[src/rtl/router_arbiter.sv]
// router_arbiter: XY-routing, round-robin switch allocator with wormhole locks for a 3-port crossbar.
// Defining ROUTER_ARB_STATS_EN adds saturating per-output forwarded-flit counters.
module router_arbiter #(
    parameter logic [3:0] ROUTER_X = 4'd0,
    parameter logic [3:0] ROUTER_Y = 4'd0
) (
    input  logic        clk,
    input  logic        rst,
    input  logic        empty_x,
    input  logic        empty_y,
    input  logic        empty_local,
    input  logic [39:0] head_x,
    input  logic [39:0] head_y,
    input  logic [39:0] head_local,
    input  logic        out_ready_x,
    input  logic        out_ready_y,
    input  logic        out_ready_local,
    output logic        rd_en_x,
    output logic        rd_en_y,
    output logic        rd_en_local,
    output logic [1:0]  control_x,
    output logic [1:0]  control_y,
    output logic [1:0]  control_local,
    output logic        lock_x,
    output logic        lock_y,
    output logic        lock_local,
    output logic        err_drop
`ifdef ROUTER_ARB_STATS_EN
    ,
    output logic [15:0] fwd_cnt_x,
    output logic [15:0] fwd_cnt_y,
    output logic [15:0] fwd_cnt_local
`endif
);
    localparam logic [1:0] T_HEAD = 2'b01;
    localparam logic [1:0] T_TAIL = 2'b11;

    // Index 0 = x, 1 = y, 2 = local for both inputs and outputs; select code is index + 1.
    logic [39:0] flit [3];
    logic [1:0]  ftype [3];
    logic [1:0]  route [3];
    logic [2:0]  valid;
    logic [2:0]  is_hs;
    logic [2:0]  ready;

    logic [2:0]  busy_q, busy_d;
    logic [1:0]  owner_q [3];
    logic [1:0]  owner_d [3];
    logic [1:0]  ptr_q [3];
    logic [1:0]  ptr_d [3];

    logic [1:0]  ctrl [3];
    logic [2:0]  pop;
    logic [2:0]  fwd;
    logic [2:0]  held;
    logic        drop;
    logic [1:0]  w;
    logic [1:0]  c;
    logic        granted;

    assign flit[0] = head_x;
    assign flit[1] = head_y;
    assign flit[2] = head_local;
    assign valid   = {~empty_local, ~empty_y, ~empty_x};
    assign ready   = {out_ready_local, out_ready_y, out_ready_x};

    generate
        for (genvar gi = 0; gi < 3; gi++) begin : g_in
            assign ftype[gi] = flit[gi][39:38];
            assign is_hs[gi] = ~flit[gi][39];
            assign route[gi] = (flit[gi][37:34] != ROUTER_X) ? 2'd0 :
                               (flit[gi][33:30] != ROUTER_Y) ? 2'd1 : 2'd2;
        end
    endgenerate

    function automatic logic [1:0] rr_pick(input logic [1:0] p, input int k);
        int s;
        s = (int'(p) + k) % 3;
        return s[1:0];
    endfunction

    always_comb begin
        held = '0;
        for (int o = 0; o < 3; o++) begin
            if (busy_q[o]) held[owner_q[o]] = 1'b1;
        end
    end

    always_comb begin
        busy_d  = busy_q;
        owner_d = owner_q;
        ptr_d   = ptr_q;
        pop     = '0;
        fwd     = '0;
        drop    = 1'b0;
        w       = 2'd0;
        c       = 2'd0;
        granted = 1'b0;
        for (int o = 0; o < 3; o++) ctrl[o] = 2'b00;
        if (!rst) begin
            for (int o = 0; o < 3; o++) begin
                if (busy_q[o]) begin
                    w = owner_q[o];
                    // A new head at a locked owner breaks the protocol; discard it.
                    if (valid[w] && is_hs[w]) begin
                        pop[w] = 1'b1;
                        drop   = 1'b1;
                    end else if (valid[w] && ready[o]) begin
                        ctrl[o] = w + 2'd1;
                        pop[w]  = 1'b1;
                        fwd[o]  = 1'b1;
                        if (ftype[w] == T_TAIL) busy_d[o] = 1'b0;
                    end
                end else if (ready[o]) begin
                    granted = 1'b0;
                    for (int k = 1; k <= 3; k++) begin
                        c = rr_pick(ptr_q[o], k);
                        if (!granted && valid[c] && is_hs[c] && !held[c] && route[c] == 2'(o)) begin
                            granted  = 1'b1;
                            ctrl[o]  = c + 2'd1;
                            pop[c]   = 1'b1;
                            fwd[o]   = 1'b1;
                            ptr_d[o] = c;
                            if (ftype[c] == T_HEAD) begin
                                busy_d[o]  = 1'b1;
                                owner_d[o] = c;
                            end
                        end
                    end
                end
            end
            for (int i = 0; i < 3; i++) begin
                if (valid[i] && !is_hs[i] && !held[i]) begin
                    pop[i] = 1'b1;
                    drop   = 1'b1;
                end
            end
        end
    end

    always_ff @(posedge clk) begin
        if (rst) begin
            busy_q <= '0;
            for (int o = 0; o < 3; o++) begin
                owner_q[o] <= 2'd0;
                ptr_q[o]   <= 2'd2;
            end
        end else begin
            busy_q  <= busy_d;
            owner_q <= owner_d;
            ptr_q   <= ptr_d;
        end
    end

    assign control_x     = ctrl[0];
    assign control_y     = ctrl[1];
    assign control_local = ctrl[2];
    assign rd_en_x       = pop[0];
    assign rd_en_y       = pop[1];
    assign rd_en_local   = pop[2];
    assign lock_x        = busy_q[0] & ~rst;
    assign lock_y        = busy_q[1] & ~rst;
    assign lock_local    = busy_q[2] & ~rst;
    assign err_drop      = drop;

`ifdef ROUTER_ARB_STATS_EN
    logic [15:0] cnt_q [3];
    logic [15:0] cnt_d [3];

    always_comb begin
        for (int o = 0; o < 3; o++) begin
            cnt_d[o] = cnt_q[o];
            if (fwd[o] && cnt_q[o] != 16'hFFFF) cnt_d[o] = cnt_q[o] + 16'd1;
        end
    end

    always_ff @(posedge clk) begin
        for (int o = 0; o < 3; o++) begin
            if (rst) cnt_q[o] <= '0;
            else     cnt_q[o] <= cnt_d[o];
        end
    end

    assign fwd_cnt_x     = cnt_q[0];
    assign fwd_cnt_y     = cnt_q[1];
    assign fwd_cnt_local = cnt_q[2];

    logic unused_bits;
    assign unused_bits = ^{head_x[29:0], head_y[29:0], head_local[29:0]};
`else
    logic unused_bits;
    assign unused_bits = ^{head_x[29:0], head_y[29:0], head_local[29:0], fwd};
`endif
endmodule

[config.mk]
export PLATFORM = ihp-sg13g2
export DESIGN_NAME = router_arbiter
export DESIGN_NICKNAME = d
export VERILOG_FILES = /design/src/rtl/router_arbiter.sv
export SDC_FILE = /design/constraint.sdc
export NUM_CORES = 1
export LEC_CHECK = 0
export BUFFER_PORTS_ARGS = -buffer_cell sg13g2_buf_2
export CAP_MARGIN = 20
export CORE_MARGIN = 17
export CORE_UTILIZATION = 35
export CTS_BUF_LIST = sg13g2_buf_16
export CTS_CLUSTER_SIZE = 8
export DETAILED_ROUTE_END_ITERATION = 16
export HOLD_SLACK_MARGIN = 0.15
export PLACE_DENSITY_LB_ADDON = 0.2
export SLEW_MARGIN = 5
export SYNTH_ARGS = -nofsm -noshare
export SYNTH_HDL_FRONTEND = slang
export SYNTH_SLANG_ARGS = --single-unit
export TNS_END_PERCENT = 20
[constraint.sdc]
create_clock -name clk -period 2.07 [get_ports clk]
set_clock_uncertainty 0.05 [all_clocks]
set_input_delay 0.1035 -clock clk [delete_from_list [all_inputs] [get_ports clk]]
set_output_delay 0.1035 -clock clk [all_outputs]
set_load 0.01 [all_outputs]
==> impl_metrics.csv, run 1 <==
group,metric,value,unit
power_and_ir_drop,power_density,307,mW/mm^2
grt,grt_pass1_vias,4719,
synth,synthFlopType,"dfrbpq_1",
sta,drv_fanout,0,
floorplan,die_area,0.0291,mm^2
sta,relSlewSlack,86.7,%
floorplan,initial_utilization,36.2,%
placement,place.detailed.hpwl,15900,um
grt,grt_max_degree,9,
routing,first_iter_violations,380,
status,status,"finished, violations left",
clock_network,numCtsBuffers,5,
final_layout,fin_nets,890,
synth,yosysWarnings,1,
synth,ys_seq_area_share,11.2,%
floorplan,die_h,171,um
synth,netlist.area_leader.share,11.2,%
synth,syn_avg_cell_area,11.0,um^2
synth,synth_xor_area_share,0.889,%
clock_network,cts_tree,"built",
routing,vias_per_cell,6.66,
synth,synth_cell_type_count,36,
worst_setup_path,worstSetupPathType,"reg2out",
worst_setup_path,reg2reg_depth,12,
final_layout,syn_to_final_growth,22.7,%
worst_setup_path,end_kind,"output pin",
sta,setup_ws,-38.2,ps
routing,num_vias,5068,
clock_network,clk_pin_slew_worst_paths,20,ps
power_and_ir_drop,leakagePower,645,nW
placement,finalWeightedCongestion,0.591,
routing,drt_first_pass_iters,4,
synth,synth.area.mux_share,6.11,%
routing,wl_metal2,9690,um
synth,ys_top_cells_by_area,"dfrbpq_1 11%, a21oi_1 8.3%, nor2_1 7.1%, mux2_1 6.1%, nand3_1 5.7%",
sta,min_period,2110,ps
sta,report.final.slew_viol_count,0,
power_and_ir_drop,ir_worst_vdd,10.5,mV
sta,fmax,0.474,GHz
final_layout,multi_input_area,0.00507,mm^2
sta,finalCritPeriodShare,102,%
routing,routedWlPerCell,26.3,um
min_path,min_path_type,"in2reg",
status,violations,"setup timing",
worst_setup_path,worstPathRequired,1920,ps
placement,placed_cell_area,0.00721,mm^2
worst_setup_path,crit_end,"rd_en_y",
placement,port_buffers,50,
synth,synth_comb_area_leader,"simple AND/OR/NAND/NOR gates",
final_layout,drive_above_1_share,15.2,%
routing,drc_errors,0,
clock_network,clk_latency,140,ps
routing,wl,20000,um
synth,synth_top_cell_by_area,"dfrbpq_1",
clock_network,cts_root_buf,"buf_16",
grt,antenna_found_initial,0,
synth,syn_area,0.00654,mm^2
clock_network,htreeDepth,2,
final_layout,fillers,1224,
floorplan,die_w,171,um
routing,antenna_left,0,
final_layout,diodes,0,
worst_setup_path,rrSetupSlack,40,ps
clock_network,cts.path.max_buffers,2,
synth,synth_compound_area_share,25.3,%
routing,dr_wl_metal3,9000,um
sta,rsz0062_at_grt,"yes",
synth,synthTopCellsByCount,"64 x nor2_1, 60 x a21oi_1, 43 x nand2_1, 41 x nand3_1, 39 x o21ai_1",
clock_network,cts_num_sinks,15,
grt,grt_overflow_total,0,
sta,worst_pin_slew,333,ps
floorplan,core.rowCount,35,
worst_setup_path,r2r-start,"owner_q[4]$_SDFFE_PP0P_",
synth,synthSimpleGateAreaFrac,43.6,%
synth,synthCells,596,
grt,grt_usage,8.90,%
worst_setup_path,crit_start,"owner_q[4]$_SDFFE_PP0P_",
final_layout,regArea,753,um^2
worst_setup_path,timing.rr.end,"owner_q[1]$_SDFFE_PP0P_",
synth,ys_ff_latch,15,
flow_run,cap_violations,0,
floorplan,core-area,0.0180,mm^2
final_layout,postLayoutCoreUtil,44.4,%
sta,finalSetupViolCount,4,
grt,grt_pass1_wl,30100,um
synth,synth.most_common_cell,"nor2_1",
floorplan,ios,141,
final_layout,final_area,0.00802,mm^2
worst_setup_path,arrival,1950,ps
worst_setup_path,crit_fanout,7,
floorplan,tapCellCount,0,
sta,setup_tns,-68.0,ps
worst_setup_path,start_kind,"register",
routing,wl_metal4,1310,um
sta,hold_viol,0,
==> stage by stage <==
stage | hold slack (ps) | worst slack (ps) | power, mW | instances
after floorplan | 177 | 314 | 1.47 | 610
after global placement | 229 | 20.2 | 1.80 | 702
after detailed placement | 229 | 7.28 | 1.81 | 702
after CTS | 213 | -10.6 | 2.34 | 726
after global routing | 230 | -129 | 2.61 | 761
final | 231 | -38.2 | 2.46 | 761
==> routing by layer <==
metal   track usage [%]  part of all wire (%)  up-vias
Metal2             21.8                    48     2359
Metal4            0.109                   6.5        3
Metal3             14.4                    45      228
Metal1                -                     -     2478
Metal5                0                  0.12        -
==> final cells by class <==
type | count | area share [%]
Timing Repair Buffer | 210 | 21.3
Clock inverter | 1 | 0.0679
Sequential cell | 15 | 9.39
Clock buffer | 5 | 2.83
Tie cell | 15 | 1.36
Multi-Input combinational cell | 488 | 63.2
Inverter | 27 | 1.86
==> cells by family after synthesis <==
group / after synthesis
AND/OR/NAND/NOR: 303
AO/OA/AOI/OAI: 159
XOR/XNOR: 4
buffers and inverters: 92
flip-flops: 15
other: 1
multiplexers: 22
==> cell usage in the layout, fill, tap and decap left out, types with 6 or more instances in the layout <==
| cell | Yosys | final |
|---|---|---|
| nor3_2 | 2 | 7 |
| o21ai_1 | 39 | 39 |
| nand3_1 | 41 | 41 |
| a21oi_1 | 60 | 57 |
| and3_1 | 11 | 9 |
| a21o_1 | 11 | 10 |
| a22oi_1 | 26 | 26 |
| nand3b_1 | 10 | 10 |
| nand2_1 | 43 | 41 |
| nor3_1 | 21 | 16 |
| dfrbpq_2 | 0 | 10 |
| mux2_1 | 22 | 22 |
| nor4_1 | 15 | 13 |
| nand2b_1 | 14 | 14 |
| nand4_1 | 12 | 12 |
| and2_1 | 20 | 20 |
| nor2b_1 | 20 | 18 |
| buf_1 | 30 | 139 |
| inv_1 | 26 | 27 |
| buf_2 | 15 | 65 |
| a221oi_1 | 23 | 23 |
| nor4_2 | 4 | 6 |
| and4_1 | 12 | 11 |
| nor2_1 | 64 | 61 |
| tiehi | 1 | 15 |
==> where the power goes <==
| group | switching [mW] | internal [mW] |
|---|---|---|
| clock network | 0.137 | 0.353 |
| logic | 0.845 | 0.620 |
| registers | 0.0443 | 0.458 |
| total | 1.03 | 1.43 |
==> worst max-delay path, cell delays in order (launching register included) <==
cell	delay (ps)
dfrbpq_2	210
nand3b_1	240
and4_1	190
a22oi_1	160
a221oi_1	130
buf_2	130
and4_1	100
nor2_2	90
a21oi_2	90
a221oi_1	260
o21ai_1	130
buf_2	100
==> state kept, by name, summed over array words and instances, names as in the netlist <==
| register | flops |
|---|---|
| ptr_q | 6 |
| owner_q | 6 |
| busy_q | 3 |
==> timing repair <==
| item | in CTS | in global routing |
|---|---|---|
| setup buffers | 17 | 36 |
| hold endpoints to repair | 1 | 0 |
| gates resized for setup | 8 | 34 |
| gates cloned | 0 | 0 |
| setup endpoints to repair | 9 | 13 |
| pin swaps | 12 | 32 |
| hold buffers | 1 | 0 |
==> worst min path at each step <==
| stage | start | depth (start not counted) | slack (ps) | end |
|---|---|---|---|---|
| floorplan | rst | 2 | 180 | ptr_q[2]$_SDFFE_PP0P_ |
| global placement | rst | 2 | 230 | busy_q[2]$_SDFF_PP0_ |
| detailed placement | rst | 2 | 230 | busy_q[2]$_SDFF_PP0_ |
| CTS | out_ready_y | 4 | 210 | busy_q[1]$_SDFF_PP0_ |
| global route | out_ready_y | 4 | 230 | busy_q[1]$_SDFF_PP0_ |
| finish | out_ready_y | 4 | 230 | busy_q[1]$_SDFF_PP0_ |
No activity file was read; power rests on OpenSTA's default activity.
==> inputs of run 2 (changes only) <==
- CTS_CLUSTER_SIZE: 8 -> unset
- SKIP_LAST_GASP: unset -> 1
==> impl_metrics.csv, run 2 (synthesized netlist as in run 1, its figures left out) <==
group,metric,value,unit
status,status,"finished, violations left",
clock_network,cts.path.max_buffers,2,
routing,vias_per_cell,6.69,
placement,placedCellCount,702,
routing,dr_wl_metal3,8930,um
final_layout,fin_nets,890,
floorplan,die_h,171,um
clock_network,cts_tree,"built",
routing,drc_errors,0,
final_layout,final_common_cell,"buf_1",
worst_setup_path,timing.rr.end,"owner_q[1]$_SDFFE_PP0P_",
final_layout,final_cell_mix,"141 x buf_1, 62 x buf_2, 61 x nor2_1",
worst_setup_path,reg2reg_depth,12,
worst_setup_path,r2r-start,"owner_q[4]$_SDFFE_PP0P_",
sta,setup_ws,-33.0,ps
routing,wl_metal4,1480,um
power_and_ir_drop,seqPwrFrac,20.5,%
sta,hold_viol,0,
worst_setup_path,critical-path-top-delay-family,"simple AND/OR/NAND/NOR gates",
worst_setup_path,critPathMaxStageDelay,250,ps
floorplan,ios,141,
routing,dr.max_layer_used,"Metal5",
sta,whs,232,ps
flow_run,cap_violations,0,
worst_setup_path,crit_fanout,7,
placement,placed_cell_area,0.00721,mm^2
placement,port_buffers,50,
routing,first_iter_violations,399,
power_and_ir_drop,power_frac_clock,19.9,%
grt,grt_pass1_wl,30100,um
placement,finalWeightedCongestion,0.591,
routing,antenna_left,0,
sta,report.final.slew_viol_count,0,
worst_setup_path,start_kind,"register",
final_layout,final_area,0.00802,mm^2
clock_network,clk_latency,140,ps
worst_setup_path,worstPathRequired,1920,ps
sta,finalSetupViolCount,4,
sta,drv_fanout,0,
floorplan,initial_utilization,36.2,%
clock_network,cts_root_buf,"buf_16",
worst_setup_path,cp_common_cell,"buf_2",
routing,wl_metal2,9580,um
routing,num_vias,5092,
routing,drt_first_pass_iters,4,
worst_setup_path,crit_buf_inv,3,
worst_setup_path,crit_start,"owner_q[4]$_SDFFE_PP0P_",
final_layout,syn_to_final_growth,22.7,%
power_and_ir_drop,p_int,1.43,mW
placement,pre_cts_ws,7.28,ps
placement,place.detailed.hpwl,15900,um
final_layout,layout.cells.non_filler,761,
sta,rsz0062_at_grt,"yes",
power_and_ir_drop,p_switching,1.02,mW
sta,relSlewSlack,87.1,%
power_and_ir_drop,power_density,306,mW/mm^2
floorplan,core-area,0.0180,mm^2
floorplan,tapCellCount,0,
grt,grt_usage,8.90,%
routing,routedWlPerCell,26.4,um
power_and_ir_drop,pwr-share-comb,59.7,%
grt,antenna_found_initial,0,
grt,grt_overflow_total,0,
worst_setup_path,rrSetupSlack,10,ps
floorplan,die_area,0.0291,mm^2
worst_setup_path,arrival,1950,ps
clock_network,cts_num_sinks,15,
grt,grt_max_degree,9,
worst_setup_path,crit_end,"rd_en_y",
sta,finalCritPeriodShare,102,%
power_and_ir_drop,ir_worst_vdd,10.4,mV
clock_network,clk_pin_slew_worst_paths,20,ps
grt,grt_pass1_vias,4717,
final_layout,drive_above_1_share,14.8,%
worst_setup_path,cp_num_cells,12,
worst_setup_path,slowest_stage,"nand3b_1",
sta,fmax,0.476,GHz
worst_setup_path,end_kind,"output pin",
final_layout,diodes,0,
clock_network,htreeDepth,2,
final_layout,largestRegisters,"owner_q x6, ptr_q x6, busy_q x3",
status,violations,"setup timing",
floorplan,core.rowCount,35,
sta,min_period,2100,ps
worst_setup_path,worstSetupPathType,"reg2out",
floorplan,die_w,171,um
min_path,min_path_type,"in2reg",
power_and_ir_drop,leakagePower,644,nW
worst_setup_path,path_cells,"nand3b_1, and4_1, buf_2, mux2_1, nand3_1, buf_2, nand2_2, nand2_1, nand3_1, a221oi_1, o21ai_1, buf_2",
power_and_ir_drop,p_sw_share,41.6,%
routing,wl,20100,um
sta,worst_pin_slew,324,ps
clock_network,numCtsBuffers,5,
run 2: how the worst min path moves through the flow:
stage / end / slack (ps) / cells after the start / start
2_1_floorplan: ptr_q[2]$_SDFFE_PP0P_ / 180 / 2 / rst
3_3_place_gp: busy_q[2]$_SDFF_PP0_ / 230 / 2 / rst
3_5_place_dp: busy_q[2]$_SDFF_PP0_ / 230 / 2 / rst
4_1_cts: busy_q[1]$_SDFF_PP0_ / 210 / 4 / out_ready_y
5_1_grt: busy_q[1]$_SDFF_PP0_ / 230 / 4 / out_ready_y
6_report: busy_q[1]$_SDFF_PP0_ / 230 / 4 / out_ready_y
run 2: power by group through the flow:
stage                     clock [mW]  sequential [mW]  combinational (mW)
after CTS                      0.496            0.496                1.35
after detailed placement           0            0.498                1.31
after floorplan                    0            0.463                1.01
final                          0.488            0.503                1.47
after global placement             0            0.498                1.30
after global routing           0.511            0.508                1.59
run 2: layer usage:
metal	vias to the layer above	GRT usage, %
Metal1	2480	-
Metal2	2345	21.8
Metal3	260	14.4
Metal4	7	0.109
Metal5	-	0
run 2: worst register-to-register path, stage delays in order (launching register included):
cell,delay [ps]
dfrbpq_2,210
nand3b_1,250
and4_1,180
buf_1,90
a221oi_1,180
a221oi_1,110
buf_2,150
nor3_2,130
buf_1,140
and3_1,160
o21ai_1,100
a21o_1,140
a21oi_1,60
run 2: metrics by stage:
| stage | util (%) | total power, mW | TNS [ps] |
|---|---|---|---|
| after global placement | 40.0 | 1.80 | 0 |
| after detailed placement | 40.0 | 1.81 | 0 |
| final | 44.4 | 2.46 | -67.9 |
| after global routing | 44.4 | 2.61 | -967 |
| after floorplan | - | 1.47 | 0 |
| after CTS | 42.3 | 2.34 | -31.2 |
run 2: timing repair:
| item | in CTS | in global routing |
|---|---|---|
| hold buffers | 1 | 0 |
| gates resized for setup | 7 | 32 |
| hold endpoints to repair | 1 | 0 |
| cloned | 0 | 0 |
| setup buffers | 17 | 36 |
| pin swaps | 11 | 31 |
| setup endpoints to repair | 9 | 14 |
run 2: final cells by class:
type                    count  area, um^2
fillers                  1229       10000
multi-input cells         488        5070
repair buffers            210        1710
flip-flops and latches     15         751
clock buffers               5         227
inverters                  27         149
tie cells                  15         109
clock inverters             1        5.44
==> inputs of run 3 (changes only) <==
- ABC_AREA: unset -> 1
==> impl_metrics.csv, run 3 <==
group,metric,value,unit
power_and_ir_drop,leakagePower,563,nW
sta,finalSetupViolCount,0,
synth,ys_ff_latch,15,
routing,antenna_left,0,
worst_setup_path,start_kind,"register",
routing,drc_errors,0,
clock_network,htreeDepth,2,
synth,synthCells,539,
synth,syn_avg_cell_area,10.3,um^2
sta,min_period,1950,ps
clock_network,cts_root_buf,"buf_16",
floorplan,core.rowCount,32,
synth,yosysWarnings,1,
synth,ys_top_cells_by_area,"nand2_1 14%, dfrbpq_1 13%, nor2_1 8.4%, o21ai_1 7.0%, a21oi_1 6.6%",
power_and_ir_drop,p_sw_share,39.1,%
final_layout,fillers,1051,
routing,routedWlPerCell,22.7,um
flow_run,cap_violations,0,
grt,grt_pass1_vias,3391,
clock_network,cts.path.max_buffers,2,
clock_network,cts_tree,"built",
floorplan,die_area,0.0255,mm^2
grt,antenna_found_initial,0,
final_layout,fin_nets,769,
synth,synth.most_common_cell,"nand2_1",
routing,vias_per_cell,6.05,
power_and_ir_drop,seqPwrFrac,25.8,%
routing,first_iter_violations,302,
worst_setup_path,crit_fanout,6,
sta,relSlewSlack,89.6,%
placement,place.detailed.hpwl,11600,um
worst_setup_path,arrival,1800,ps
worst_setup_path,critical-path-top-delay-family,"simple AND/OR/NAND/NOR gates",
floorplan,tapCellCount,0,
synth,netlist.area_leader.share,13.5,%
final_layout,largestRegisters,"owner_q x6, ptr_q x6, busy_q x3",
worst_setup_path,cp_common_cell,"nand2_2",
power_and_ir_drop,p_switching,0.697,mW
synth,synth_cell_type_count,32,
clock_network,clk_pin_slew_worst_paths,20,ps
routing,wl,14500,um
grt,grt_usage,7.25,%
synth,synthTopCellsByCount,"103 x nand2_1, 64 x nor2_1, 43 x o21ai_1, 40 x a21oi_1, 37 x nand3_1",
final_layout,drive_above_1_share,26.1,%
placement,placedCellCount,601,
grt,grt_pass1_wl,21600,um
power_and_ir_drop,p_int,1.08,mW
floorplan,die_w,160,um
floorplan,core-area,0.0152,mm^2
placement,port_buffers,50,
synth,ys_seq_area_share,13.3,%
sta,rsz0062_at_grt,"yes",
final_layout,layout.cells.non_filler,640,
worst_setup_path,worstSetupPathType,"reg2out",
grt,grt_overflow_total,0,
sta,report.final.slew_viol_count,0,
power_and_ir_drop,power_frac_clock,26.5,%
worst_setup_path,end_kind,"output pin",
synth,syn_area,0.00554,mm^2
clock_network,clk_latency,130,ps
floorplan,die_h,160,um
worst_setup_path,crit_buf_inv,3,
placement,finalWeightedCongestion,0.490,
synth,synthFlopType,"dfrbpq_1",
sta,fmax,0.512,GHz
power_and_ir_drop,power_density,278,mW/mm^2
floorplan,ios,141,
sta,hold_viol,0,
power_and_ir_drop,ir_worst_vdd,4.75,mV
power_and_ir_drop,pwr-share-comb,47.6,%
worst_setup_path,path_cells,"inv_2, nand3_1, nand2_2, nor2b_2, nand3_1, a22oi_1, nand2_2, nand2_2, inv_2, o21ai_1, a21oi_2, nor2_2, a21oi_1, buf_2",
min_path,min_path_type,"in2reg",
sta,finalCritPeriodShare,94.4,%
routing,num_vias,3872,
power_and_ir_drop,finalPower,1.78,mW
sta,drv_fanout,0,
worst_setup_path,slowest_stage,"dfrbpq_2",
worst_setup_path,worstPathRequired,1920,ps
routing,drt_first_pass_iters,5,
sta,worst_pin_slew,261,ps
final_layout,diodes,0,
final_layout,final_cell_mix,"102 x nand2_1, 63 x nor2_1, 52 x buf_2, 52 x buf_1, 43 x o21ai_1",
grt,grt_max_degree,9,
final_layout,syn_to_final_growth,15.9,%
synth,synth_top_cell_by_area,"nand2_1",
final_layout,final_common_cell,"nand2_1",
status,status,"complete, no violations",
floorplan,initial_utilization,36.5,%
clock_network,cts_num_sinks,15,
clock_network,numCtsBuffers,5,
worst_setup_path,critPathMaxStageDelay,210,ps
-- run 3: through the flow --
stage | cell area [um^2] | hold WS [ps] | utilization (%) | setup WS [ps] | TNS [ps]
5_1_grt | 6410 | 278 | 42.3 | -35.4 | -96.8
3_5_place_dp | 5860 | 274 | 38.7 | 194 | 0
3_3_place_gp | 5860 | 269 | 38.7 | 184 | 0
2_1_floorplan | 5640 | 254 | - | 589 | 0
4_1_cts | 6110 | 263 | 40.3 | 30.2 | 0
6_report | 6410 | 270 | 42.3 | 116 | 0
-- run 3: power by group through the flow --
stage / Sequential [mW] / Combinational [mW] / Clock, mW
final: 0.460 / 0.848 / 0.472
after global placement: 0.460 / 0.791 / 0
after CTS: 0.457 / 0.806 / 0.479
after floorplan: 0.456 / 0.637 / 0
after global routing: 0.463 / 0.939 / 0.492
after detailed placement: 0.460 / 0.803 / 0
-- run 3: kinds of logic after synthesis --
family          share of synthesized area, %
flops                                   13.3
simple gates                            48.1
compound gates                          22.9
other cells                            0.131
buf+inv                                 15.5
-- run 3: routing by layer --
metal	wire length, um	vias to the layer above	part of all wire (%)	global-route usage (%)
Metal3	6230	154	43	11.0
Metal2	7650	1741	53	19.0
Metal4	643	0	4.4	0
Metal1	-	1977	-	-
Metal5	0	-	0	0
-- run 3: area by class of cell --
class	count	area, um^2	share of cell area, %
flip-flops and latches	15	746	11.6
clock inverters	1	5.44	0.0849
multi-input cells	434	3960	61.8
repair buffers	107	913	14.2
inverters	63	454	7.07
tie cells	15	109	1.70
clock buffers	5	227	3.54
-- run 3: path summary, 6_finish.rpt --
path | endpoint | slack [ps] | cells after the start | from
hold / removal | busy_q[1]$_SDFF_PP0_ | 270 | 5 | out_ready_y
hold reg to reg | ptr_q[4]$_SDFFE_PP0P_ | 280 | 2 | ptr_q[4]$_SDFFE_PP0P_
setup reg to reg | owner_q[1]$_SDFFE_PP0P_ | 220 | 15 | owner_q[4]$_SDFFE_PP0P_
setup / recovery | rd_en_y | 120 | 14 | owner_q[4]$_SDFFE_PP0P_
-- run 3: worst register-to-register path, delay by kind of cell (launching register included) --
family	cells	stage delay (ps)
buf+inv	5	390
flops	1	210
compound gates	3	260
simple gates	7	820
-- run 3: what timing repair did --
| action | in CTS | in global routing |
|---|---|---|
| hold endpoints to repair | 1 | 0 |
| endpoints found under the setup margin | 0 | 7 |
| resized for setup | 0 | 14 |
| setup buffers | 0 | 32 |
| hold buffers | 1 | 0 |
